--- src/rtl/dcim_acc_pkg.sv ---
// Shared types, default parameters and overflow detection for the
// partial-sum accumulation controller.
package dcim_acc_pkg;

    localparam int IN_W_DEF    = 12;
    localparam int ACC_W_DEF   = 20;
    localparam int MAX_LEN_DEF = 256;

    typedef enum logic [1:0] {
        IDLE = 2'd0,
        ACC  = 2'd1,
        DONE = 2'd2
    } acc_state_e;

    // Overflow from a (W+1)-bit adder result: the carry out for unsigned
    // operands, disagreement of the two top bits for signed operands.
    function automatic logic ovf_detect(input logic sus,
                                        input logic sum_top,
                                        input logic sum_msb);
        return sus ? (sum_top ^ sum_msb) : sum_top;
    endfunction

endpackage

--- src/rtl/add.sv ---
// WIDTH-bit adder with one extra result bit. With sus = 1 both operands are
// treated as two's complement and sign-extended; otherwise zero-extended.
module add #(
    parameter int WIDTH = 20
) (
    input  logic [WIDTH-1:0] a,
    input  logic [WIDTH-1:0] b,
    input  logic             sus,
    output logic [WIDTH:0]   sum
);

    logic a_ext;
    logic b_ext;

    // Extension bits select signed or unsigned interpretation.
    always_comb begin
        a_ext = sus & a[WIDTH-1];
        b_ext = sus & b[WIDTH-1];
        sum   = {a_ext, a} + {b_ext, b};
    end

endmodule

--- src/rtl/psum_acc_ctrl.sv ---
// Accumulates a stream of IN_W-bit partial sums into one ACC_W-bit result per
// group using a single shared adder. Handshakes: a beat transfers on a cycle
// where in_valid && in_ready; a result transfers on a cycle where
// out_valid && out_ready. in_ready depends only on the controller state.
module psum_acc_ctrl
    import dcim_acc_pkg::*;
#(
    parameter int  IN_W    = IN_W_DEF,
    parameter int  ACC_W   = ACC_W_DEF,
    parameter int  MAX_LEN = MAX_LEN_DEF,
    localparam int CNT_W   = $clog2(MAX_LEN + 1)
) (
    input  logic             clk,
    input  logic             rst,
    input  logic             sus,
    input  logic             in_valid,
    output logic             in_ready,
    input  logic [IN_W-1:0]  in_data,
    input  logic             in_last,
    output logic             out_valid,
    input  logic             out_ready,
    output logic [ACC_W-1:0] out_sum,
    output logic [CNT_W-1:0] out_cnt,
    output logic             out_ovf,
    output logic             out_trunc
);

    acc_state_e       state_q, state_d;
    logic [ACC_W-1:0] acc_q, acc_d;
    logic [CNT_W-1:0] cnt_q, cnt_d;
    logic             sus_q, sus_d;
    logic             ovf_q, ovf_d;
    logic             trunc_q, trunc_d;

    logic             sus_eff;
    logic [ACC_W-1:0] add_a;
    logic [ACC_W-1:0] add_b;
    logic [ACC_W:0]   add_sum;
    logic             ovf;
    logic [CNT_W-1:0] cnt_next;

    // Operand selection: a new group starts from zero, mode is taken live
    // on the first beat and from the latched copy afterwards.
    always_comb begin
        sus_eff  = (state_q == IDLE) ? sus : sus_q;
        add_a    = (state_q == ACC) ? acc_q : '0;
        add_b    = {{(ACC_W-IN_W){sus_eff & in_data[IN_W-1]}}, in_data};
        cnt_next = (state_q == IDLE) ? CNT_W'(1) : cnt_q + CNT_W'(1);
        ovf      = ovf_detect(sus_eff, add_sum[ACC_W], add_sum[ACC_W-1]);
    end

    add #(.WIDTH(ACC_W)) u_add (
        .a   (add_a),
        .b   (add_b),
        .sus (sus_eff),
        .sum (add_sum)
    );

    // Next-state, datapath updates and handshake outputs.
    always_comb begin
        state_d   = state_q;
        acc_d     = acc_q;
        cnt_d     = cnt_q;
        sus_d     = sus_q;
        ovf_d     = ovf_q;
        trunc_d   = trunc_q;
        in_ready  = 1'b0;
        out_valid = 1'b0;
        case (state_q)
            IDLE, ACC: begin
                in_ready = 1'b1;
                if (in_valid) begin
                    acc_d = add_sum[ACC_W-1:0];
                    cnt_d = cnt_next;
                    if (state_q == IDLE) begin
                        sus_d = sus;
                        ovf_d = ovf;
                    end else begin
                        ovf_d = ovf_q | ovf;
                    end
                    if (in_last || (cnt_next == CNT_W'(MAX_LEN))) begin
                        state_d = DONE;
                        trunc_d = ~in_last;
                    end else begin
                        state_d = ACC;
                        trunc_d = 1'b0;
                    end
                end
            end
            DONE: begin
                out_valid = 1'b1;
                if (out_ready) begin
                    state_d = IDLE;
                end
            end
            default: begin
                state_d = IDLE;
            end
        endcase
    end

    // State and result registers; reset abandons any partial group.
    always_ff @(posedge clk) begin
        if (rst) begin
            state_q <= IDLE;
            acc_q   <= '0;
            cnt_q   <= '0;
            sus_q   <= 1'b0;
            ovf_q   <= 1'b0;
            trunc_q <= 1'b0;
        end else begin
            state_q <= state_d;
            acc_q   <= acc_d;
            cnt_q   <= cnt_d;
            sus_q   <= sus_d;
            ovf_q   <= ovf_d;
            trunc_q <= trunc_d;
        end
    end

    assign out_sum   = acc_q;
    assign out_cnt   = cnt_q;
    assign out_ovf   = ovf_q;
    assign out_trunc = trunc_q;

endmodule

--- config.mk ---
export PLATFORM = ihp-sg13g2
export DESIGN_NAME = psum_acc_ctrl
export DESIGN_NICKNAME = d
export VERILOG_FILES = /design/src/rtl/dcim_acc_pkg.sv /design/src/rtl/add.sv /design/src/rtl/psum_acc_ctrl.sv
export SDC_FILE = /design/constraint.sdc
export NUM_CORES = 1
export LEC_CHECK = 0
export BUFFER_PORTS_ARGS = -buffer_cell sg13g2_buf_1
export CORE_MARGIN = 20
export CORE_UTILIZATION = 31
export CTS_CLUSTER_DIAMETER = 50
export CTS_CLUSTER_SIZE = 5
export DETAILED_ROUTE_END_ITERATION = 10
export GPL_TIMING_DRIVEN = 1
export MAX_ROUTING_LAYER = Metal4
export SYNTH_ARGS = -nofsm -noshare
export SYNTH_HDL_FRONTEND = slang
export SYNTH_HIERARCHICAL = 1
export SYNTH_SLANG_ARGS = --single-unit
--- constraint.sdc ---
create_clock -name clk -period 2.8 [get_ports clk]
set_input_delay 0.14 -clock clk [delete_from_list [all_inputs] [get_ports clk]]
set_output_delay 0.14 -clock clk [all_outputs]
set_load 0.02 [all_outputs]
==> summary.md, run 1 <==
| Metric | Value |
|---|---|
| Worst R2R Start | `state_q[0]` |
| Synth unique cells | `35` |
| Commonest non-fill, non-tap cells in the layout | `buf_1 (77), nand2_1 (62), dfrbpq_1 (34), tiehi (34), a21oi_1 (32)` |
| Starting density of the core | `31.7%` |
| Area grow syn2layout | `16.7%` |
| Sw Ratio | `22.0%` |
| Initial DRC Count | `113` |
| Die footprint | `28000 sq um` |
| Die W | `167 um` |
| Fmax achieved | `387 MHz` |
| CP most frequent cell | `a22oi_1` |
| Tot Pwr | `0.00111 W` |
| Crit-path slowest cell | `nor4_2` |
| Total Routing Usage GR | `7.15%` |
| GPL Wtd Cong | `0.637` |
| GR Overflow Total | `0` |
| Die height | `167 um` |
| Core Rows | `33` |
| Critical Path AT | `2690 ps` |
| Core area | `15900 sq um` |
| CTS tree | `done` |
| Clk Latency, worst-skew pair | `230 ps` |
| Antenna violations before repair | `0` |
| CTS buffer count | `9` |
| Crit path max fanout | `7` |
| Share of layout cells above drive strength 1 | `4.93%` |
| Syn avg cell area | `between 10 and 15 sq um` |
| Max-fanout violation count | `0` |
| Total clock sinks | `34` |
| Crit end category | `flop` |
| CP required | `2910 ps` |
| Worst rel slew slack | `between 80% and 90%` |
| First-pass iteration count of the detailed router | `4` |
| Sw power | `0.000245 W` |
| Worst hold-check path type | `input port to flop` |
| Worst Setup SP | `state_q[0]` |
| Commonest non-fill, non-tap cell in the layout | `buf_1` |
| ANT nets after route | `0` |
| CTS clock-pin slew for the worst setup and hold paths | `50 ps` |
| DR DRC count | `0` |
| Fin nets | `501` |
| Port bufs | `50` |
| Static leakage | `630 nW` |
| Hold Crit Start | `sus` |
| Clock Root Buffer | `buf_4` |
| Sequential share of power | `62.4%` |
| Yosys warnings | `4` |
| Min cycle time layout | `2580 ps` |
| DP Area | `5690 sq um` |
| Crit path buf inv count | `4` |
| Max cap viols | `0` |
| Status | `finished clean` |
| Yosys reg bits | `34` |
| Largest net degree at the start of global routing | `9` |
| Clock Skew | `between 6 and 7 ps` |
| Type of the worst setup path | `flop to flop` |
| HPWL Detailed | `approximately 8.4 mm` |
| Final setup viols | `0` |
| Clock share of power | `22.8%` |
| CP startpoint kind | `flop` |
| Mapped Area | `between 5000 and 6000 sq um` |
| Sequential fraction of the synthesis area | `approximately a third` |
| Final wirelength | `about 10 mm` |
| Final Max Slew Viols | `0` |
| Fin. Hold Viols | `0` |
| Vias in the first global route | `between 2000 and 3000` |
| Final Cell Area | `5880 sq um` |
| Worst-path cell chain | `nor2b_1 > buf_1 > and2_1 > a22oi_1 > o21ai_1 > inv_1 > nor4_2 > nor2b_1 > a221oi_1 > buf_2 > nor4_1 > nor4_2 > a22oi_1 > or4_1 > inv_1 > nor2_1 > a22oi_1 > nand3_1` |
| H-tree Lvls | `3` |
| Worst-Margin Slew | `333 ps` |
| Non-Filler Instances | `487` |
| Buffer levels on the longest clock path | `2` |
| Routed WL per cell | `between 20 and 25 um` |
| Via count | `between 2000 and 3000` |
| P_int | `0.000867 W` |
| Maximum VDD drop | `2.77 mV` |
| Synth Instances | `377` |
| Crit share post-route | `92.3%` |
| Vias per Instance | `between 5 and 6` |
| CP top delay family | `simple AND/OR/NAND/NOR gates` |
| Gate power share | `14.7%` |
| CP max stage delay | `230 ps` |
| Diode count | `0` |
| Pwr/cell area | `189 nW/um^2` |
| I/O pin total | `51` |
| First-pass GRT wire length | `17.0 mm` |
| Dpl cells | `470` |
| # Taps | `0` |
| Fill cell count | `~1100` |
per-stage QoR:
step / setup slack (ps) / TNS, ps / util, % / hold WS [ps]
3_3_place_gp: 221 / 0 / 35.8 / 290
3_5_place_dp: 102 / 0 / 35.8 / 294
4_1_cts: 90.9 / 0 / 36.9 / 93.8
5_1_grt: -32.8 / -32.8 / 37.0 / 115
2_1_floorplan: 283 / 0 / - / 249
6_report: 217 / 0 / 37.0 / 109
power groups by stage:
stage / registers (W) / logic, W / clock network, W
after floorplan: 0.000710 / 0.000105 / 0
after global placement: 0.000703 / 0.000159 / 0
after detailed placement: 0.000703 / 0.000163 / 0
after CTS: 0.000694 / 0.000164 / 0.000267
after global routing: 0.000696 / 0.000183 / 0.000289
final: 0.000694 / 0.000164 / 0.000254
metal layers:
layer   track usage, %  up-vias  wire [um]
Metal2            13.0     1229       5930
Metal1               -     1499          -
Metal4               0        0        110
Metal3            8.16       39       4380
Metal5               -        -          0
path summary, 6_finish.rpt:
path / to / slack, ps / cells after the start
worst max-delay path: out_ovf / 220 / 18
worst min-delay path: sus_q / 110 / 3
worst max register to register: out_ovf / 220 / 18
worst min register to register: sus_q / 300 / 2
registers in the layout (all words and copies together) (netlist names):
name and flops:
out_sum 20, out_cnt 9, state_q 2, out_ovf 1, out_trunc 1, sus_q 1
synth_stat cells:
cell / number / area, sq um
nand2_1: 62 / 450
nand4_1: 9 / 98.0
inv_1: 13 / 70.8
or4_1: 2 / 29.0
and2_2: 2 / 21.8
and3_1: 2 / 25.4
xor2_1: 19 / 276
a21oi_2: 1 / 14.5
a22oi_1: 6 / 65.1
nor3_1: 12 / 109
mux2_2: 1 / 20.0
xnor2_1: 27 / 392
nor2b_1: 9 / 81.6
or2_2: 3 / 32.7
nor2_1: 24 / 174
and2_1: 26 / 236
buf_2: 5 / 45.4
o21ai_1: 21 / 191
nand2b_1: 3 / 27.2
nand2b_2: 1 / 14.5
buf_1: 9 / 65.3
or2_1: 6 / 54.4
nand3_1: 15 / 136
nor4_1: 7 / 76.2
a221oi_1: 8 / 116
a21oi_1: 32 / 290
nor2b_2: 1 / 12.7
and4_1: 4 / 58.1
tiehi: 1 / 7.26
dfrbpq_1: 34 / 1670
buf_4: 2 / 29.0
nand2_2: 1 / 10.9
a21o_1: 3 / 38.1
nor4_2: 3 / 65.3
or3_1: 3 / 38.1
logic make-up (layout without fill, tap and decap cells):
group / Yosys count / count (layout) / synth area share (%)
other: 1 / 34 / 0.144
DFF: 34 / 34 / 33.1
and+or+nand+nor: 195 / 195 / 34.8
buffers and inverters: 29 / 106 / 4.18
xor gates and xnor gates: 46 / 46 / 13.3
muxes: 1 / 1 / 0.396
AOI/OAI and AO/OA: 71 / 71 / 14.2
layout make-up:
type | count | area, sq um | share of cell area, %
Tie cell | 34 | 247 | 4.20
Timing Repair Buffer | 78 | 568 | 9.66
Clock inverter | 6 | 32.7 | 0.556
Sequential cell | 34 | 1670 | 28.3
Multi-Input combinational cell | 313 | 3160 | 53.8
Inverter | 13 | 70.8 | 1.20
Clock buffer | 9 | 131 | 2.22
worst register-to-register path, delay by kind of cell, from the launching register on:
kind	cells	stage delay (ps)
simple gates	9	1230
buf+inv	4	430
compound gates	5	590
flops	1	220
timing repair:
action / in CTS / in global routing
resized for setup: 0 / 1
setup buffers: 0 / 2
hold buffers: 0 / 0
endpoints found under the setup margin: 0 / 2
(Power assumes the default switching activity.)
==> run 2: changes to the inputs <==
--- a/config.mk
+++ b/config.mk
@@ -7,12 +7,13 @@
 export LEC_CHECK = 0
 export BUFFER_PORTS_ARGS = -buffer_cell sg13g2_buf_1
 export CORE_MARGIN = 20
-export CORE_UTILIZATION = 31
+export CORE_UTILIZATION = 58
 export CTS_CLUSTER_DIAMETER = 50
 export CTS_CLUSTER_SIZE = 5
 export DETAILED_ROUTE_END_ITERATION = 10
 export GPL_TIMING_DRIVEN = 1
 export MAX_ROUTING_LAYER = Metal4
+export PLACE_DENSITY = 0.82
 export SYNTH_ARGS = -nofsm -noshare
 export SYNTH_HDL_FRONTEND = slang
 export SYNTH_HIERARCHICAL = 1
==> run 2 against run 1 <==
  * Routed wire length down 4.3%
  * Critical path depth unchanged
  * Sequential share of layout area down 0.33 points
  * Via count up 2.0%
  * First-iteration DRC count up 85%
  * Hold slack gained 4.0 ps
  * Clock skew about the same
  * Worst setup slack worse by 41 ps
  * Non-clock buffer count grew 5
  * Core utilization rose by 37 points
  * Sequential cell count did not move
  * Largest power group unchanged
  * Combinational power about the same
==> summary.md, run 2 (same netlist as run 1, synthesis figures left out) <==
| Metric | Value |
|---|---|
| Status | `finished clean` |
| CP top delay family | `simple AND/OR/NAND/NOR gates` |
| Crit path buf inv count | `3` |
| Final setup viols | `0` |
| Max cap viols | `0` |
| First-pass iteration count of the detailed router | `5` |
| Fmax achieved | `381 MHz` |
| Maximum VDD drop | `approximately 3.3 mV` |
| Largest net degree at the start of global routing | `9` |
| ANT nets after route | `0` |
| Crit share post-route | `93.7%` |
| Area grow syn2layout | `18.1%` |
| Die footprint | `approximately 18000 sq um` |
| Clock Skew | `between 5 and 6 ps` |
| CP max stage delay | `approximately 230 ps` |
| Vias in the first global route | `roughly 2800` |
| Worst R2R Start | `state_q[0]` |
| Tot Pwr | `between 0.001 and 0.0015 W` |
| First-pass GRT wire length | `16.5 mm` |
| Fin. Hold Viols | `0` |
| Worst rel slew slack | `86.3%` |
| Pwr/cell area | `187 nW/um^2` |
| Total clock sinks | `34` |
| Final wirelength | `around 10 mm` |
| Non-Filler Instances | `492` |
| Max reg flops | `20` |
| Core Rows | `23` |
| R2r setup slk | `180 ps` |
| Crit path max fanout | `5` |
| GR Overflow Total | `0` |
| I/O pin total | `51` |
| Antenna violations before repair | `0` |
| DR DRC count | `0` |
| Vias per Instance | `between 5 and 6` |
| Core area | `8050 sq um` |
| RR Endpoint | `out_ovf` |
| Min cycle time layout | `2620 ps` |
| Die W | `around 130 um` |
| Share of layout cells above drive strength 1 | `6.30%` |
| Crit-path slowest cell | `dfrbpq_1` |
| Clk Latency, worst-skew pair | `230 ps` |
| Initial DRC Count | `209` |
| Worst-path cell chain | `nor2b_2 > buf_1 > and2_1 > nand2_1 > a21oi_2 > nand4_1 > nand4_1 > o21ai_1 > a221oi_1 > buf_2 > nor3_1 > nor4_2 > a22oi_1 > or4_1 > inv_1 > nor2_1 > a22oi_1 > nand3_1` |
| WHS Endpoint | `sus_q` |
| Metal3 Wirelength | `3.99 mm` |
| Clock Root Buffer | `buf_4` |
| Wl on Metal2 | `5.66 mm` |
| Commonest non-fill, non-tap cells in the layout | `buf_1 (79), nand2_1 (62), dfrbpq_1 (34), tiehi (34), a21oi_1 (32)` |
| Starting density of the core | `62.5%` |
| # Taps | `0` |
| Worst-Margin Slew | `344 ps` |
| Hold Crit Start | `sus` |
| Worst hold-check path type | `input port to flop` |
| Final WS setup | `175 ps` |
| Wire length on Metal4 | `316 um` |
| Critical Path AT | `2730 ps` |
| Fin nets | `506` |
| Max-fanout violation count | `0` |
| Static leakage | `157 nW` |
| Port bufs | `50` |
| HPWL Detailed | `7.81 mm` |
| GPL Wtd Cong | `0.619` |
| Highest routed layer | `Metal4` |
| CTS tree | `done` |
| Via count | `roughly 2800` |
| Worst Hold Path Cells | `3` |
| Crit end category | `flop` |
| Routed WL per cell | `20.3 um` |
| Dpl cells | `470` |
| Diode count | `0` |
| Fin Setup TNS | `0 ps` |
| H-tree Lvls | `3` |
| DP Worst Slack | `-180 ps` |
| Die height | `around 130 um` |
| CP startpoint kind | `flop` |
| Hold_buf cts | `0` |
| Final Max Slew Viols | `0` |
| Number of cells on the worst reg-to-reg path | `18` |
| CTS buffer count | `9` |
| Commonest non-fill, non-tap cell in the layout | `buf_1` |
| Total Routing Usage GR | `11.1%` |
| CP required | `2900 ps` |
| CTS clock-pin slew for the worst setup and hold paths | `40 ps` |
| Type of the worst setup path | `flop to flop` |
| Buffer levels on the longest clock path | `2` |
-- run 2: changes by cell type in the layout (fill, tap and decap cells not counted) --
cell and delta:
nor4_1 -2, buf_1 +2, and2_1 -1, nor2b_2 +1
and2_2 +1, nor2b_1 -1, buf_2 +3, nor4_2 +2
-- run 2: how the worst max path moves through the flow --
stage | from | to | slack (ps) | cells past startpoint
2_1_floorplan | state_q[1] | out_ovf | 280 | 14
3_3_place_gp | state_q[0] | out_ovf | 80 | 16
3_5_place_dp | state_q[0] | out_ovf | -180 | 17
4_1_cts | state_q[0] | out_ovf | 100 | 18
5_1_grt | state_q[0] | out_ovf | -6 | 18
6_report | state_q[0] | out_ovf | 180 | 18
-- run 2: area by class of cell --
type	instances	area [sq um]
Tie cell	34	247
Timing Repair Buffer	83	610
Clock inverter	6	32.7
Inverter	13	70.8
Sequential cell	34	1670
Clock buffer	9	131
Fill cell	388	2110
Multi-Input combinational cell	313	3190
-- run 2: report_power, final --
part           switching (W)  internal (W)  total [W]
Sequential         0.0000116      0.000683   0.000694
Combinational       0.000105     0.0000617   0.000167
Clock               0.000128      0.000124   0.000252
Total               0.000245      0.000868    0.00111
-- run 2: per-stage QoR --
step	utilization (%)	instance area (sq um)	hold WS [ps]
CTS	72.9	5870	107
floorplan	-	5280	249
detailed placement	70.6	5690	285
global route	73.8	5950	105
global placement	70.6	5690	283
finish	73.8	5950	113
-- run 2: repair_timing --
action / in CTS / in global routing
setup endpoints to repair: 2 / 2
cloned: 0 / 0
gates resized for setup: 1 / 5
pin swaps: 1 / 4
setup buffers: 2 / 5
-- run 2: worst min-delay path: stages --
cell and delay (ps):
buf_1 70, nand3_1 40, a21oi_1 50
-- run 2: metal layers --
layer	up-vias	track usage [%]
Metal1	1508	-
Metal2	1258	21.8
Metal3	56	11.5
Metal4	0	0
Metal5	-	-
==> run 3: changes to the inputs <==
--- a/config.mk
+++ b/config.mk
@@ -13,7 +13,8 @@
 export DETAILED_ROUTE_END_ITERATION = 10
 export GPL_TIMING_DRIVEN = 1
 export MAX_ROUTING_LAYER = Metal4
-export PLACE_DENSITY = 0.82
+export PLACE_DENSITY = 0.8
+export SKIP_LAST_GASP = 1
 export SYNTH_ARGS = -nofsm -noshare
 export SYNTH_HDL_FRONTEND = slang
 export SYNTH_HIERARCHICAL = 1
==> run 3 against run 2 <==
  * Clock-buffer cell count did not move
  * Routed wire length shrank 4.5%
  * Combinational power down 2%
  * Fmax rose by 2.6%
  * Via count down 1.1%
  * Sequential cell count did not move
  * Hold slack gained 4.9 ps
  * Clock power decreased by 2%
  * Global-route usage is 0.43 points lower
  * Core utilization is 0.68 points lower
  * Die area did not move
  * Sequential share of layout area increased by 0.26 points
  * Highest routed layer unchanged
==> summary.md, run 3 (same netlist as run 1, synthesis figures left out) <==
| Metric | Value |
|---|---|
| Final Max Slew Viols | `0` |
| Vias in the first global route | `2789` |
| Wl on Metal2 | `5.30 mm` |
| Clk Latency, worst-skew pair | `220 ps` |
| DP Area | `5710 sq um` |
| Type of the worst setup path | `flop to flop` |
| Antenna violations before repair | `0` |
| Crit. path cell count | `19` |
| Crit end category | `flop` |
| # Taps | `0` |
| CTS tree | `done` |
| Core Rows | `23` |
| Number of cells on the worst reg-to-reg path | `19` |
| Largest net degree at the start of global routing | `9` |
| Non-Filler Instances | `488` |
| First-pass GRT wire length | `16.0 mm` |
| HPWL Detailed | `7.73 mm` |
| Buffer levels on the longest clock path | `2` |
| Routed WL per cell | `19.5 um` |
| CP startpoint kind | `flop` |
| CTS clock-pin slew for the worst setup and hold paths | `40 ps` |
| Fmax achieved | `391 MHz` |
| Final Cell Area | `5890 sq um` |
| CTS buffer count | `9` |
| Total Routing Usage GR | `10.7%` |
| Total clock sinks | `34` |
| Metal3 Wirelength | `3.89 mm` |
| Crit path max fanout | `8` |
| Dpl cells | `about 470` |
| GPL Wtd Cong | `0.623` |
| Worst-Margin Slew | `358 ps` |
| Clock Root Buffer | `buf_4` |
| Worst Hold Path Cells | `3` |
| Commonest non-fill, non-tap cells in the layout | `buf_1 (76), nand2_1 (62), dfrbpq_1 (34), tiehi (34), a21oi_1 (32)` |
| Tot Pwr | `between 0.001 and 0.0015 W` |
| Initial DRC Count | `203` |
| Port bufs | `50` |
| Worst-path cell chain | `nor2b_2 > buf_2 > buf_2 > and2_1 > a221oi_1 > o21ai_1 > nand2_1 > nor4_2 > o21ai_1 > a221oi_1 > buf_2 > nor4_1 > nor4_2 > a22oi_1 > or4_1 > inv_1 > nor2_1 > a22oi_1 > nand3_1` |
| Die footprint | `17700 sq um` |
| Fin Setup TNS | `0 ps` |
| Final wirelength | `9.52 mm` |
| Critical Path AT | `about 2700 ps` |
| Final WS setup | `243 ps` |
| CP top delay family | `simple AND/OR/NAND/NOR gates` |
| Diode count | `0` |
| Fin. Hold Viols | `0` |
| Fill cell count | `~410` |
| Max cap viols | `0` |
| Final setup viols | `0` |
| CP max stage delay | `230 ps` |
| RSZ-0062 raised after global routing | `false` |
| Wire length on Metal4 | `between 300 and 400 um` |
| Core area | `8050 sq um` |
| Worst rel slew slack | `between 80% and 90%` |
| GR Overflow Total | `0` |
| Starting density of the core | `between 60% and 70%` |
| First-pass iteration count of the detailed router | `4` |
| Crit share post-route | `a little over 90%` |
| Max-fanout violation count | `0` |
| Pwr/cell area | `between 150 and 200 nW/um^2` |
| Die W | `between 100 and 150 um` |
| DR DRC count | `0` |
| Crit-path slowest cell | `dfrbpq_1` |
| Vias per Instance | `~5.7` |
| Share of layout cells above drive strength 1 | `under 10%` |
| Via count | `2790` |
| Static leakage | `156 nW` |
| Crit path buf inv count | `4` |
| Status | `finished clean` |
| ANT nets after route | `0` |
| Commonest non-fill, non-tap cell in the layout | `buf_1` |
| Clock Skew | `4.31 ps` |
| Area grow syn2layout | `17.0%` |
| Die height | `133 um` |
| Worst hold-check path type | `input port to flop` |
| CP required | `2910 ps` |
| H-tree Lvls | `3` |
| Maximum VDD drop | `approximately 2.1 mV` |
| CP most frequent cell | `buf_2` |
| Max reg flops | `20` |
| DP Worst Slack | `roughly 26 ps` |
| I/O pin total | `about 50` |
| Min cycle time layout | `around 2600 ps` |
| Fin nets | `between 500 and 600` |
-- run 3: cell types whose count changed in the layout (fill, tap and decap cells not counted), sizes merged --
| cell | delta |
|---|---|
| buf | -4 |
-- run 3: routing by layer --
layer / GRT usage, % / share of wire [%] / vias up
Metal5: - / 0 / -
Metal4: 0 / 3.5 / 0
Metal3: 10.9 / 41 / 61
Metal2: 21.1 / 56 / 1221
Metal1: - / - / 1508
-- run 3: worst reg2reg max path, delay by kind of cell, from the launching register on --
family,cells,stage delay [ps]
AO/OA/AOI/OAI,6,550
buffers and inverters,4,480
AND/OR/NAND/NOR,9,1190
flip-flops,1,230
-- run 3: repair_timing --
action	4_1_cts	5_1_grt
setup buffers	0	1
gates resized for setup	0	2
hold buffers	0	0
setup endpoints to repair	0	2
-- run 3: metrics by stage --
| stage | hold slack (ps) | utilization (%) |
|---|---|---|
| finish | 117 | 73.2 |
| floorplan | 249 | - |
| global placement | 280 | 70.8 |
| global route | 110 | 73.2 |
| CTS | 101 | 72.9 |
| detailed placement | 285 | 70.8 |
-- run 3: worst paths after layout --
kind	startpoint	to	slack [ps]
worst min-delay path	sus	sus_q	120
worst max-delay path	state_q[0]	out_ovf	240
worst min register to register	out_trunc	out_trunc	300
worst max register to register	state_q[0]	out_ovf	240
-- run 3: layout make-up --
type                    count  area, sq um  share of cell area, %
repair buffers             79          579                   9.82
clock buffers               9          131                   2.22
clock inverters             6         32.7                  0.554
multi-input cells         313         3170                   53.8
tie cells                  34          247                   4.19
flip-flops and latches     34         1670                   28.3
inverters                  13         70.8                   1.20
-- run 3: report_power, final --
part           internal (W)  total, W  switching (W)
clock network      0.000124  0.000246       0.000122
logic             0.0000609  0.000163       0.000103
registers          0.000683  0.000694      0.0000112
